File: src/rtl/uart_boot_pkg.sv
// rtl/uart_boot_pkg.sv - state encoding, sync byte and error codes for the UART boot loader
package uart_boot_pkg;

    typedef enum logic [2:0] {
        ST_IDLE,
        ST_SYNC,
        ST_LEN_LO,
        ST_LEN_HI,
        ST_DATA,
        ST_CSUM,
        ST_DONE,
        ST_ERR
    } boot_state_t;

    localparam logic [7:0] SYNC_BYTE   = 8'hA5;

    localparam logic [1:0] ERR_NONE    = 2'd0;
    localparam logic [1:0] ERR_TIMEOUT = 2'd1;
    localparam logic [1:0] ERR_LENGTH  = 2'd2;
    localparam logic [1:0] ERR_CSUM    = 2'd3;

    function automatic logic is_busy(input boot_state_t s);
        return s inside {ST_SYNC, ST_LEN_LO, ST_LEN_HI, ST_DATA, ST_CSUM};
    endfunction

    // SYNC waits forever for the sync byte; only the frame body is watchdogged.
    function automatic logic is_timed(input boot_state_t s);
        return s inside {ST_LEN_LO, ST_LEN_HI, ST_DATA, ST_CSUM};
    endfunction

endpackage

File: src/rtl/uart_boot_ctrl_if.sv
// rtl/uart_boot_ctrl_if.sv - UART byte input, boot status and RAM write port bundle
interface uart_boot_ctrl_if #(
    parameter int ADDR_LEN = 14,
    parameter int XLEN     = 32
);
    logic                  boot_req_b;
    logic                  uart_rx_valid;
    logic [7:0]            uart_rx_data;
    logic                  cpu_hold;
    logic                  boot_busy;
    logic [1:0]            boot_err;
    logic                  ram_wr_en;
    logic [ADDR_LEN-1:0]   ram_addr;
    logic [XLEN-1:0]       ram_wr_data;
    logic [XLEN/8-1:0]     ram_we;

    modport master (
        output boot_req_b, uart_rx_valid, uart_rx_data,
        input  cpu_hold, boot_busy, boot_err, ram_wr_en, ram_addr, ram_wr_data, ram_we
    );

    modport slave (
        input  boot_req_b, uart_rx_valid, uart_rx_data,
        output cpu_hold, boot_busy, boot_err, ram_wr_en, ram_addr, ram_wr_data, ram_we
    );
endinterface

File: src/rtl/uart_boot_ctrl.sv
// rtl/uart_boot_ctrl.sv - UART boot loader FSM; UART_BOOT_CHECKSUM_EN adds the XOR checksum stage
module uart_boot_ctrl #(
    parameter int ADDR_LEN    = 14,
    parameter int XLEN        = 32,
    parameter int TIMEOUT_CYC = 1000000
) (
    input  logic            clk,
    input  logic            rstb,
    uart_boot_ctrl_if.slave bus
);
    import uart_boot_pkg::*;

    localparam int          BYTES     = XLEN / 8;
    localparam int          BIDX_W    = (BYTES > 1) ? $clog2(BYTES) : 1;
    localparam int          TW        = $clog2(TIMEOUT_CYC + 1);
    localparam logic [31:0] MAX_WORDS = 32'(1) << ADDR_LEN;

`ifdef UART_BOOT_CHECKSUM_EN
    localparam boot_state_t ST_AFTER_DATA = ST_CSUM;
`else
    localparam boot_state_t ST_AFTER_DATA = ST_DONE;
`endif

    boot_state_t         state_q, state_d;
    logic [1:0]          err_q, err_d;
    logic                cpu_hold_q, busy_q, wr_en_q;
    logic [ADDR_LEN-1:0] addr_q;
    logic [XLEN-1:0]     wr_data_q, word_q, word_d;
    logic [BYTES-1:0]    we_q;
    logic [7:0]          len_lo_q;
    logic [15:0]         len_q, len_word, word_cnt_q;
    logic [BIDX_W-1:0]   byte_idx_q;
    logic [TW-1:0]       idle_cnt_q;
`ifdef UART_BOOT_CHECKSUM_EN
    logic [7:0]          csum_q;
`endif

    logic                boot_req_b, rx_valid;
    logic [7:0]          rx_data;
    logic                last_byte, wr_fire, timed, timeout, sync_entry;

    assign boot_req_b = bus.boot_req_b;
    assign rx_valid   = bus.uart_rx_valid;
    assign rx_data    = bus.uart_rx_data;

    assign bus.cpu_hold    = cpu_hold_q;
    assign bus.boot_busy   = busy_q;
    assign bus.boot_err    = err_q;
    assign bus.ram_wr_en   = wr_en_q;
    assign bus.ram_addr    = addr_q;
    assign bus.ram_wr_data = wr_data_q;
    assign bus.ram_we      = we_q;

    always_comb begin
        state_d    = state_q;
        err_d      = err_q;
        wr_fire    = 1'b0;
        len_word   = {rx_data, len_lo_q};
        last_byte  = (byte_idx_q == BIDX_W'(BYTES - 1));
        word_d     = word_q;
        word_d[{byte_idx_q, 3'b000} +: 8] = rx_data;
        timed      = is_timed(state_q);
        timeout    = timed && !rx_valid && (idle_cnt_q == TW'(TIMEOUT_CYC - 1));

        case (state_q)
            ST_IDLE:   state_d = boot_req_b ? ST_DONE : ST_SYNC;
            ST_SYNC:   if (rx_valid && rx_data == SYNC_BYTE) state_d = ST_LEN_LO;
            ST_LEN_LO: if (rx_valid) state_d = ST_LEN_HI;
            ST_LEN_HI: begin
                if (rx_valid) begin
                    if (32'(len_word) > MAX_WORDS) begin
                        state_d = ST_ERR;
                        err_d   = ERR_LENGTH;
                    end else if (len_word == 16'd0) begin
                        state_d = ST_AFTER_DATA;
                    end else begin
                        state_d = ST_DATA;
                    end
                end
            end
            ST_DATA: begin
                if (rx_valid && last_byte) begin
                    wr_fire = 1'b1;
                    if (word_cnt_q + 16'd1 == len_q) state_d = ST_AFTER_DATA;
                end
            end
`ifdef UART_BOOT_CHECKSUM_EN
            ST_CSUM: begin
                if (rx_valid) begin
                    if (rx_data == csum_q) begin
                        state_d = ST_DONE;
                    end else begin
                        state_d = ST_ERR;
                        err_d   = ERR_CSUM;
                    end
                end
            end
`endif
            ST_DONE,
            ST_ERR:    if (!boot_req_b) state_d = ST_SYNC;
            default:   state_d = ST_IDLE;
        endcase

        // Only idle cycles can time out, so a byte in the expiry cycle always wins.
        if (timeout) begin
            state_d = ST_ERR;
            err_d   = ERR_TIMEOUT;
        end

        sync_entry = (state_d == ST_SYNC) && (state_q != ST_SYNC);
        if (sync_entry) err_d = ERR_NONE;
    end

    always_ff @(posedge clk) begin
        if (!rstb) begin
            state_q    <= ST_IDLE;
            err_q      <= ERR_NONE;
            cpu_hold_q <= 1'b1;
            busy_q     <= 1'b0;
            wr_en_q    <= 1'b0;
            we_q       <= '0;
            addr_q     <= '0;
            wr_data_q  <= '0;
            word_q     <= '0;
            len_lo_q   <= '0;
            len_q      <= '0;
            word_cnt_q <= '0;
            byte_idx_q <= '0;
            idle_cnt_q <= '0;
`ifdef UART_BOOT_CHECKSUM_EN
            csum_q     <= '0;
`endif
        end else begin
            state_q    <= state_d;
            err_q      <= err_d;
            cpu_hold_q <= (state_d != ST_DONE);
            busy_q     <= is_busy(state_d);
            wr_en_q    <= wr_fire;
            we_q       <= wr_fire ? '1 : '0;
            idle_cnt_q <= (rx_valid || !timed) ? '0 : idle_cnt_q + 1'b1;

            if (state_q == ST_LEN_LO && rx_valid) len_lo_q <= rx_data;
            if (state_q == ST_LEN_HI && rx_valid) len_q    <= len_word;
            if (wr_fire) wr_data_q <= word_d;

            if (sync_entry) begin
                addr_q     <= '0;
                word_cnt_q <= '0;
                byte_idx_q <= '0;
                word_q     <= '0;
`ifdef UART_BOOT_CHECKSUM_EN
                csum_q     <= '0;
`endif
            end else begin
                // Address advances at the end of the write cycle so it equals the word index during the strobe.
                if (wr_en_q) addr_q <= addr_q + 1'b1;
                if (state_q == ST_DATA && rx_valid) begin
                    word_q     <= word_d;
                    byte_idx_q <= last_byte ? '0 : byte_idx_q + 1'b1;
                    if (last_byte) word_cnt_q <= word_cnt_q + 16'd1;
`ifdef UART_BOOT_CHECKSUM_EN
                    csum_q     <= csum_q ^ rx_data;
`endif
                end
            end
        end
    end

endmodule

File: src/flat_wrapper.sv
// flat-port wrapper written by rule: the top's interface ports become plain ports
module uart_boot_ctrl_flat import uart_boot_pkg::*;
#(
    parameter int ADDR_LEN    = 14,
    parameter int XLEN        = 32,
    parameter int TIMEOUT_CYC = 1000000
)
  (clk, rstb, bus_boot_req_b, bus_uart_rx_valid, bus_uart_rx_data, bus_cpu_hold, bus_boot_busy, bus_boot_err, bus_ram_wr_en, bus_ram_addr, bus_ram_wr_data, bus_ram_we);
  uart_boot_ctrl_if #(.ADDR_LEN(ADDR_LEN), .XLEN(XLEN)) bus_i ();
  input  logic clk;
  input  logic rstb;
  input wire logic [$bits(bus_i.boot_req_b)-1:0] bus_boot_req_b;
  input wire logic [$bits(bus_i.uart_rx_valid)-1:0] bus_uart_rx_valid;
  input wire logic [$bits(bus_i.uart_rx_data)-1:0] bus_uart_rx_data;
  output wire logic [$bits(bus_i.cpu_hold)-1:0] bus_cpu_hold;
  output wire logic [$bits(bus_i.boot_busy)-1:0] bus_boot_busy;
  output wire logic [$bits(bus_i.boot_err)-1:0] bus_boot_err;
  output wire logic [$bits(bus_i.ram_wr_en)-1:0] bus_ram_wr_en;
  output wire logic [$bits(bus_i.ram_addr)-1:0] bus_ram_addr;
  output wire logic [$bits(bus_i.ram_wr_data)-1:0] bus_ram_wr_data;
  output wire logic [$bits(bus_i.ram_we)-1:0] bus_ram_we;
  assign bus_i.boot_req_b = bus_boot_req_b;
  assign bus_i.uart_rx_valid = bus_uart_rx_valid;
  assign bus_i.uart_rx_data = bus_uart_rx_data;
  assign bus_cpu_hold = bus_i.cpu_hold;
  assign bus_boot_busy = bus_i.boot_busy;
  assign bus_boot_err = bus_i.boot_err;
  assign bus_ram_wr_en = bus_i.ram_wr_en;
  assign bus_ram_addr = bus_i.ram_addr;
  assign bus_ram_wr_data = bus_i.ram_wr_data;
  assign bus_ram_we = bus_i.ram_we;
  uart_boot_ctrl #(.ADDR_LEN(ADDR_LEN), .XLEN(XLEN), .TIMEOUT_CYC(TIMEOUT_CYC)) u_core (.clk(clk), .rstb(rstb), .bus(bus_i));
endmodule
File: config.mk
export PLATFORM = asap7
export DESIGN_NAME = uart_boot_ctrl_flat
export DESIGN_NICKNAME = d
export VERILOG_FILES = /design/src/rtl/uart_boot_pkg.sv /design/src/rtl/uart_boot_ctrl_if.sv /design/src/rtl/uart_boot_ctrl.sv /design/src/flat_wrapper.sv
export SDC_FILE = /design/constraint.sdc
export NUM_CORES = 1
export LEC_CHECK = 0
export BUFFER_PORTS_ARGS = -buffer_cell BUFx2_ASAP7_75t_R
export CORE_MARGIN = 3
export CORE_UTILIZATION = 50
export CORNER = WC
export CTS_BUF_LIST = BUFx2_ASAP7_75t_R
export DETAILED_ROUTE_END_ITERATION = 10
export GPL_ROUTABILITY_DRIVEN = 0
export PLACE_DENSITY = 0.73
export SLEW_MARGIN = 20
export SYNTH_ARGS = -nofsm -noshare
export SYNTH_HDL_FRONTEND = slang
export SYNTH_SLANG_ARGS = --single-unit
File: constraint.sdc
# times in ps, capacitances in fF
create_clock -name clk -period 590 [get_ports clk]
set_input_delay 59 -clock clk [delete_from_list [all_inputs] [get_ports clk]]
set_output_delay 59 -clock clk [all_outputs]
set_load 1 [all_outputs]
Yosys cells after proc, flatten, opt, wreduce, memory -nomap -nowiden
Index checks and enable logic that the tools add are counted.

Register bits: 152. Word-level logic and storage cells: 87.

Shift-type cells: 2. Bitwise gates (word level): 1. Equality and inequality tests: 18. Reductions and logical operators: 25. $lt $le $gt $ge: 1. Mux-type cells: 20. $add $sub $neg: 5.

Operator list (number): 32-bit bitwise mux (1); 8-bit by 7-bit variable shift with 32-bit output, first input constant (1); 8-bit by 7-bit variable part select with 32-bit output (1); 3-bit 2-to-1 mux (9); 20-bit by 1-bit adder with 20-bit output, second input constant (1); 20-bit == test, second input constant (1); 3-bit == test, second input constant (6); 3-bit one-hot mux with 6 select lines (1); 16-bit by 1-bit adder with 16-bit output, second input constant (1); 16-bit == test (1); 16-bit by 15-bit greater-than comparator with 1-bit output, second input constant (1); 16-bit logical NOT (1); 14-bit by 1-bit adder with 14-bit output, second input constant (1); 3-bit by 2-bit == test with 1-bit output, second input constant (4); 8-bit == test, second input constant (1); 1-bit logical AND (8); 5-bit negator with 7-bit output (1); 3-bit by 1-bit == test with 1-bit output, second input constant (2); 1-bit 2-to-1 mux (6); 3-bit AND reduction (2); 2-bit nonzero test (3); 2-bit OR reduction (3); 5-bit nonzero test (1); 2-bit 2-to-1 mux (2); 12 further kinds (13).

Longest topological paths before layout
Gate-level depths: netlist of the first run.

Word-level depth: 9. Depth in mapped cells: 11. Depth with buffers taken out: 7.

Worst setup path after synthesis of the first run
No wires, ideal clock.

Path type: register -> register. Start: reg u_core.idle_cnt_q[0]. End: reg u_core.idle_cnt_q[18]. Arrival time: 585.7 ps. Period minus slack after synthesis: 613.8 ps. Stages on the path, launching flop included: 9. Path slack: -23.8 ps. Library setup time: 28.1 ps. Cells stage by stage: DFFHQNx1 -> OR5x1 -> OR5x1 -> OR3x1 -> OR5x1 -> BUFx2 -> OR3x1 -> XOR2x2 -> AND2x2.

Word-level cells in the longest chain between the ends: 1.

RTL lines: start: declaration (RTL line uart_boot_ctrl.sv:33) `logic [TW-1:0] idle_cnt_q;`; start signal: assignment (RTL line uart_boot_ctrl.sv:140) `idle_cnt_q <= (rx_valid || !timed) ? '0 : idle_cnt_q + 1'b1;`; 20-bit by 1-bit adder with 20-bit output (RTL line uart_boot_ctrl.sv:140).

No other way between the ends. A chain may end at the register's enable or synchronous reset.

Worst setup path in the final report of the first run
Start: reg u_core.idle_cnt_q[2]. End: reg u_core.idle_cnt_q[18].

Same word-level chain as after synthesis.

==> results of run 1 <==
-- cell usage after synthesis, drive strengths merged --
cell type	n	area share (%)
XNOR2	19	3.1
AND4	7	0.72
OR5	10	1.2
NOR2	10	0.88
XOR2	15	2.4
DFFHQN	140	41
AOI21	24	2.8
OA22	3	0.44
AOI221	1	0.21
AND3	37	3.3
AND2	40	4.2
AO33	1	0.15
NAND2	68	6.0
OR2	14	1.2
OR3	40	3.5
AND5	3	0.35
AO211	1	0.23
OAI21	25	2.9
INV	86	3.8
NOR3	4	0.64
OA211	59	6.9
BUF	105	8.4
AO32	2	0.23
OR4	6	0.62
OA31	1	0.22
OAI22	1	0.15
NAND3	3	0.48
AO21	37	3.3
OA21	7	0.72
-- registers in the layout, summed over array words and instances, names as in the netlist --
| register | count |
|---|---|
| u_core.word_cnt_q | 16 |
| u_core.len_lo_q | 8 |
| u_core.word_q | 24 |
| u_core.bus.ram_wr_data | 32 |
| u_core.bus.ram_addr | 14 |
| u_core.byte_idx_q | 2 |
| u_core.state_q | 3 |
| u_core.bus.cpu_hold | 1 |
| u_core.idle_cnt_q | 20 |
| u_core.bus.boot_err | 2 |
| u_core.bus.boot_busy | 1 |
| u_core.bus.ram_we | 1 |
| u_core.len_q | 16 |
-- metal layers --
layer  global-route usage [%]  vias up  part of all wire, %
M1                          -     2562                    -
M2                       12.0     3313                   40
M3                       10.6      326                   48
M4                       2.22       53                  9.5
M5                       1.30        2                  2.8
M6                          0        0                    0
M7                          0        -                    0
-- where the power goes --
part	internal (mW)	switching [mW]	total [mW]
registers	0.231	0.00619	0.238
clock network	0.0330	0.0856	0.119
logic	0.0283	0.0319	0.0613
-- path summary, 6_finish.rpt --
path | end | cells after the start | slack (ps) | start
worst max-delay path | u_core.idle_cnt_q[18]$_SDFF_PP0_ | 8 | 14 | u_core.idle_cnt_q[2]$_SDFF_PP0_
worst max register to register | u_core.idle_cnt_q[18]$_SDFF_PP0_ | 8 | 14 | u_core.idle_cnt_q[2]$_SDFF_PP0_
worst min-delay path | u_core.idle_cnt_q[0]$_SDFF_PP0_ | 4 | 11 | bus_uart_rx_valid
worst min register to register | u_core.bus.ram_wr_data[18]$_SDFFE_PN0P_ | 1 | 76 | u_core.bus.ram_wr_data[18]$_SDFFE_PN0P_
-- cell type report --
cell class / instances / area share (%)
flip-flops and latches: 140 / 38.9
multi-input cells: 438 / 44.4
clock inverters: 15 / 1.17
well taps: 102 / 2.83
repair buffers: 111 / 8.00
clock buffers: 17 / 1.18
inverters: 86 / 3.58
-- kinds of logic (layout without fill, tap and decap cells) --
family,after synthesis,after routing,synth area share (%)
and+or+nand+nor,242,242,23.1
buffers and inverters,191,229,12.2
AOI/OAI and AO/OA,162,162,18.2
DFF,140,140,41.0
xor gates and xnor gates,34,34,5.48
-- worst min-delay path: cells and delay by family --
family        cells  cell delay, ps
simple gates      2              54
buf+inv           2              56
-- stage by stage --
stage | cell area [um^2] | setup slack [ps]
floorplan | 99.6 | -19.6
finish | 105 | 14.0
CTS | 104 | 4.03
global placement | 101 | 21.2
detailed placement | 101 | 14.9
global route | 105 | 0.365
-- what timing repair did --
| item | CTS | global route |
|---|---|---|
| hold buffers | 10 | 2 |
| setup buffers | 0 | 4 |
| endpoints found under the hold margin | 38 | 2 |
| setup endpoints to repair | 0 | 52 |
==> run summary, run 1 <==
Hold timing on the final database bottoms out at a slack of 11.1 ps. Headroom to the max-slew limit came out at 35.0%. The area inside the core boundary came out at 193 um^2.

The final-report hold violation count is 0. The logs give 67 for the boundary pin count and 1.74 GHz for the maximum achievable frequency. The worst setup path is launched from a flop.

Measured along the y axis, the die boundary spans 20.1 um. For the number of global-route vias before repair, the log shows 5779. The vias after detailed routing came out at 6256. The number of nets in the final layout is 806. In this run the remaining antenna-violating nets after routing total 0. The number of antenna diodes in the final layout is 0. Data arrives at the worst endpoint at 686 ps.

The power per unit of standard cell area works out to 3980 nW/um^2. TritonCTS built the clock tree. The cell with the largest stage delay on the worst path is DFFHQNx1_ASAP7_75t_R. The tools report the initial core utilization as 51.5%.

Leaving out fill and tap cells, the most frequent cell in the layout is DFFHQNx1_ASAP7_75t_R. In the layout the commonest cells are 140 x DFFHQNx1_ASAP7_75t_R, 121 x BUFx2_ASAP7_75t_R, 86 x INVx1_ASAP7_75t_R. The cell family with the largest share of critical-path delay is simple AND/OR/NAND/NOR gates.

The flow ran to the end, and the final reports show no timing, DRC or antenna violations. The critical path goes through OR5x1 -> BUFx6f -> OR5x1 -> OR3x1 -> OR5x1 -> OR3x1 -> XOR2x2 -> AND2x2. The ratio of cells with drive above 1 in the final layout was 37.5%.

The HPWL reported at the end of detailed placement is 1.35 mm, and the overall routed net length is 1.82 mm. The maximum fanout count along the critical path is 4, and the setup violation total in the final timing report is 0. Peak per-stage delay on the critical path: 91 ps. The flop and latch count out of synthesis was 140; the combined area of the multi-input logic cells was 46.6 um^2.

The horizontal extent of the die is 20.1 um. Averaged over all synthesized cells, the footprint is 0.129 um^2. Summing every instance area after synthesis gives 99.6 um^2.

In this run the deepest clock path goes through 2 buffers. Counting distinct cell types in the post-synthesis netlist gives 34. The post-layout minimum cycle time is 576 ps. Setup repair after global routing left no endpoint under its margin. In the final routing, the length of wire on M2 measures 729 um. Routed length on M3: 865 um. Summed over all cells, the static leakage comes to 1470 nW. The peak supply drop came out at 1.31 mV. For the pin with the worst max-slew slack, the measured transition is 208 ps.

After floorplanning, the core was divided into 51 placement rows. The aggregate global-route resource usage is 5.38%. The critical path in this run is classified as flop to flop.

The number of iterations in the first detailed-routing pass was 4; the number of buffers created by CTS was 17. At the later pin of the worst-skew pair, clock insertion delay measures 131 ps. The finished layout holds 909 standard cells, fillers aside. For the post-cts sizing count, the log shows 0. For the final database, setup skew stands at 11.7 ps. Once layout is complete, the utilization of the core stands at 54.3%. The buffering stage count on the worst path with inverters included was 1. After clock tree synthesis, the clock-pin slew on the worst setup and hold paths is 57 ps. The total of max-cap violations was 0; the final worst-path cycle share was 97.6%. In the routed design, unresolved DRC markers number 0. Once placement completed, the tool counted placed cells totaling 861. The most numerous cell type found on the critical path is OR5x1_ASAP7_75t_R.

CTS placed an instance of BUFx2_ASAP7_75t_R at the clock tree root. After routing, the total negative slack on setup checks comes to 0 ps. For the worst setup path, the data required time is 700 ps.

In this run the number of H-tree levels came out at 4. Sequential cells were found to cover 41.0% of the synthesized design area. After detailed routing, the M4 layer carries 172 um of wire. The worst setup path is captured at a flop. The final-report max-slew violation count is 0, and the sum of internal, switching and leakage power is 418 uW. The class of the tightest hold or removal check is input port to flop. The tree built by TritonCTS fans out to 140 sinks.

The first routing iteration left 106 violations. The total grt overflow was 0; the area enclosed by the die boundary was 404 um^2. Registers take 40.8 um^2. Fill cells in the final layout number 930.

After detailed routing, the number of vias per cell comes to 6.88. The first global-routing pass estimated 2.88 mm of wire. The logs give 1 for the number of warnings printed during yosys synthesis and 781 for the synthesized netlist net count. The run gives 41 as the pin count of the biggest net entering global routing. Relative to the synthesized area, the layout overhead comes to 5.46%. The number of I/O port buffers was 66. Wire length per cell after detailed routing: 2.00 um. After technology mapping, the gate count stands at 769.
Power figures use the tool's default switching activity.
==> run 2, diff against run 1 <==
--- a/config.mk
+++ b/config.mk
@@ -12,7 +12,7 @@
 export CTS_BUF_LIST = BUFx2_ASAP7_75t_R
 export DETAILED_ROUTE_END_ITERATION = 10
 export GPL_ROUTABILITY_DRIVEN = 0
-export PLACE_DENSITY = 0.73
+export PLACE_DENSITY = 0.71
 export SLEW_MARGIN = 20
 export SYNTH_ARGS = -nofsm -noshare
 export SYNTH_HDL_FRONTEND = slang
==> constraint.sdc (replaced) <==
# times in ps, capacitances in fF
create_clock -name clk -period 730 [get_ports clk]
set_input_delay 73 -clock clk [delete_from_list [all_inputs] [get_ports clk]]
set_output_delay 73 -clock clk [all_outputs]
set_load 1 [all_outputs]
==> run summary, run 2 (synthesis results as in run 1) <==
The run finished with clean final reports. The wire length per cell after detailed routing came out at 2.03 um. TritonCTS built the clock tree. In this run, the combinational gates consume 13.6% of the power. In this run the core area contains 51 standard-cell rows. The logs give 5782 for the number of global-route vias before repair and 1420 nW for the leakage power figure. The clock group share of total power is 31.0%, and the final worst-path cycle share is 91.5%. STA classifies the critical path endpoint as a flop. The post-cts sizing count came out at 0.

The worst pin sits at a relative slew slack of 31.0%. For this run, the number of standard cells in the final layout without fillers is 878. The number of I/O port buffers was 66. The logs give 723 um for the M2 routed wirelength after detailed routing and 104 um^2 for the final instance area. The final-report hold violation count came out at 0.

The floorplan step defined a core boundary enclosing 193 um^2. Across all layers, the routed design uses 6079 vias. In this run the worst path has a maximum fanout of 42.

The floorplan step set the die height to 20.1 um. The number of instances on the worst hold path works out to 3. Measured in cells, the most critical reg-to-reg path has a length of 8. The global-route wire length before repair is 2.86 mm.

Cells fill 53.9% of the core in the end. For the worst-skew pair, the clock arrives at the later sink with an insertion delay of 134 ps. The maximum root-to-sink buffer count is 2. Across all setup checks in the final design, the least slack found is 61.8 ps. The logs give 5.33% for the aggregate global-route resource usage and 17 for the number of buffers created by CTS. The worst setup path is of the flop to flop kind.

For the number of inserted diodes, the log shows 0. For the post-placement worst setup slack, the log shows 73.9 ps. The worst hold path belongs to the class input port to flop. The floorplan step defined a die boundary enclosing 404 um^2. At the worst endpoint, the required time is 835 ps. Leaving out fill and tap cells, the most frequent cell in the layout is DFFHQNx1_ASAP7_75t_R. The number of nets in the final layout came out at 775. The boundary pin count is 67.

The number of cells after detailed placement was 837; the HPWL reported at the end of detailed placement was 1.29 mm. The routed design uses 189 um of M4 wire. The total grt overflow came out at 0.

The post-placement cell area came out at 99.4 um^2. In the final layout, the share of cells above drive strength 1 is 35.1%. The number of nets with antenna violations after routing was 0. The maximum achievable frequency was 1.50 GHz. The peak supply drop was 1.08 mV. The clock net in this run drives a total of 140 sinks. The initial core utilization was 51.5%; the horizontal extent of the die was 20.1 um.

In this run switching power makes up 30.8% of total power. Setup violations remaining at the end of the flow were counted as 0. Wire segments on M3 add up to 824 um in the final route.

On the final layout, the worst clock skew is 14.2 ps. CTS built an H-tree with a depth of 4. Data arrives at the worst endpoint at 774 ps.

Adding up every negative setup slack in the final design gives 0 ps. Overall power consumption after layout is estimated at 349 uW. The final-report max-slew violation count came out at 0.

Post-CTS timing repair inserted 0 buffers for setup. Across the run, the number of max-cap violations was 0. The register with the most flip-flops in the layout has 32 of them.

For this run, design rule violations remaining after detail routing come to 0. The first detailed-routing pass took 4 iterations. The tools report the hold buffer count at CTS as 8.

The routed design has 1.78 mm of wire. Setup repair after global routing left no endpoint under its margin. Leaving out fill and tap cells, the most frequent cells in the layout are 140 x DFFHQNx1_ASAP7_75t_R, 95 x BUFx2_ASAP7_75t_R, 86 x INVx1_ASAP7_75t_R. For the portion of total power attributed to sequential cells, the log shows 55.5%. Hold is met by 22.4 ps. The pin count of the biggest net entering global routing was 46; the switching power summed over all nets was 107 uW.

Dividing the detail-routed via count by the number of cells gives 6.92. For this block, the initial DRC count from the detailed router was 164. The post-layout minimum cycle time was 668 ps.

Area overhead of the layout relative to synthesis: 4.61%. Fill cells in the final layout number 975. The power per unit of standard cell area works out to 3350 nW/um^2. The tree is rooted in a BUFx2_ASAP7_75t_R. STA classifies the critical path startpoint as a flop. The worst-margin pin slew works out to 221 ps. Cell internal power was estimated by the tool at 240 uW.

The clock transition time at the flip-flop clock pins of the worst setup and hold paths came out at 73 ps.
[run 2: changes by cell type in the layout (fill, tap and decap cells not counted)]
cell / previous run / this run
BUFx6f_ASAP7_75t_R: 3 / 1
INVx3_ASAP7_75t_R: 5 / 2
CKINVDCx5p33_ASAP7_75t_R: 0 / 2
BUFx3_ASAP7_75t_R: 3 / 0
INVx6_ASAP7_75t_R: 1 / 2
INVx2_ASAP7_75t_R: 3 / 2
INVx4_ASAP7_75t_R: 3 / 1
INVx5_ASAP7_75t_R: 3 / 2
BUFx2_ASAP7_75t_R: 121 / 95
CKINVDCx10_ASAP7_75t_R: 0 / 1
CKINVDCx6p67_ASAP7_75t_R: 0 / 3
[run 2: layout make-up]
class	count	area (um^2)	area share, %
multi-input cells	438	46.6	44.7
clock buffers	17	1.24	1.19
flip-flops and latches	140	40.8	39.2
inverters	86	3.76	3.61
clock inverters	15	2.83	2.72
repair buffers	80	5.95	5.71
well taps	102	2.97	2.86
[run 2: layer usage]
layer | vias up | share of wire [%] | global-route usage, %
M7 | - | 0 | 0
M6 | 0 | 0 | 0
M5 | 0 | 2.4 | 1.41
M4 | 47 | 11 | 2.38
M3 | 295 | 46 | 10.1
M2 | 3237 | 41 | 12.0
M1 | 2500 | - | -
[run 2: worst paths after layout]
| check | from | endpoint | slack (ps) |
|---|---|---|---|
| min | bus_uart_rx_data[6] | u_core.word_q[6]$_SDFFE_PP0P_ | 22 |
| max reg2reg | u_core.idle_cnt_q[0]$_SDFF_PP0_ | u_core.word_cnt_q[6]$_SDFFE_PP0P_ | 62 |
| min reg2reg | u_core.bus.ram_wr_data[6]$_SDFFE_PN0P_ | u_core.bus.ram_wr_data[6]$_SDFFE_PN0P_ | 76 |
| max | u_core.idle_cnt_q[0]$_SDFF_PP0_ | u_core.word_cnt_q[6]$_SDFFE_PP0P_ | 62 |
[run 2: power groups by stage]
stage	clock network [mW]	logic (mW)	registers (mW)
6_report	0.108	0.0473	0.193
5_1_grt	0.115	0.0500	0.194
4_1_cts	0.109	0.0473	0.193
3_5_place_dp	0	0.0466	0.201
3_3_place_gp	0	0.0459	0.201
2_1_floorplan	0	0.0499	0.198
[run 2: critical path: stages, from the launching register on]
cell                  delay [ps]
DFFHQNx1_ASAP7_75t_R         115
OR5x1_ASAP7_75t_R             92
OR2x2_ASAP7_75t_R             54
OR5x1_ASAP7_75t_R            109
OA211x2_ASAP7_75t_R           83
OAI21x1_ASAP7_75t_R           22
OA21x2_ASAP7_75t_R            42
BUFx5_ASAP7_75t_R             66
AND3x1_ASAP7_75t_R            53
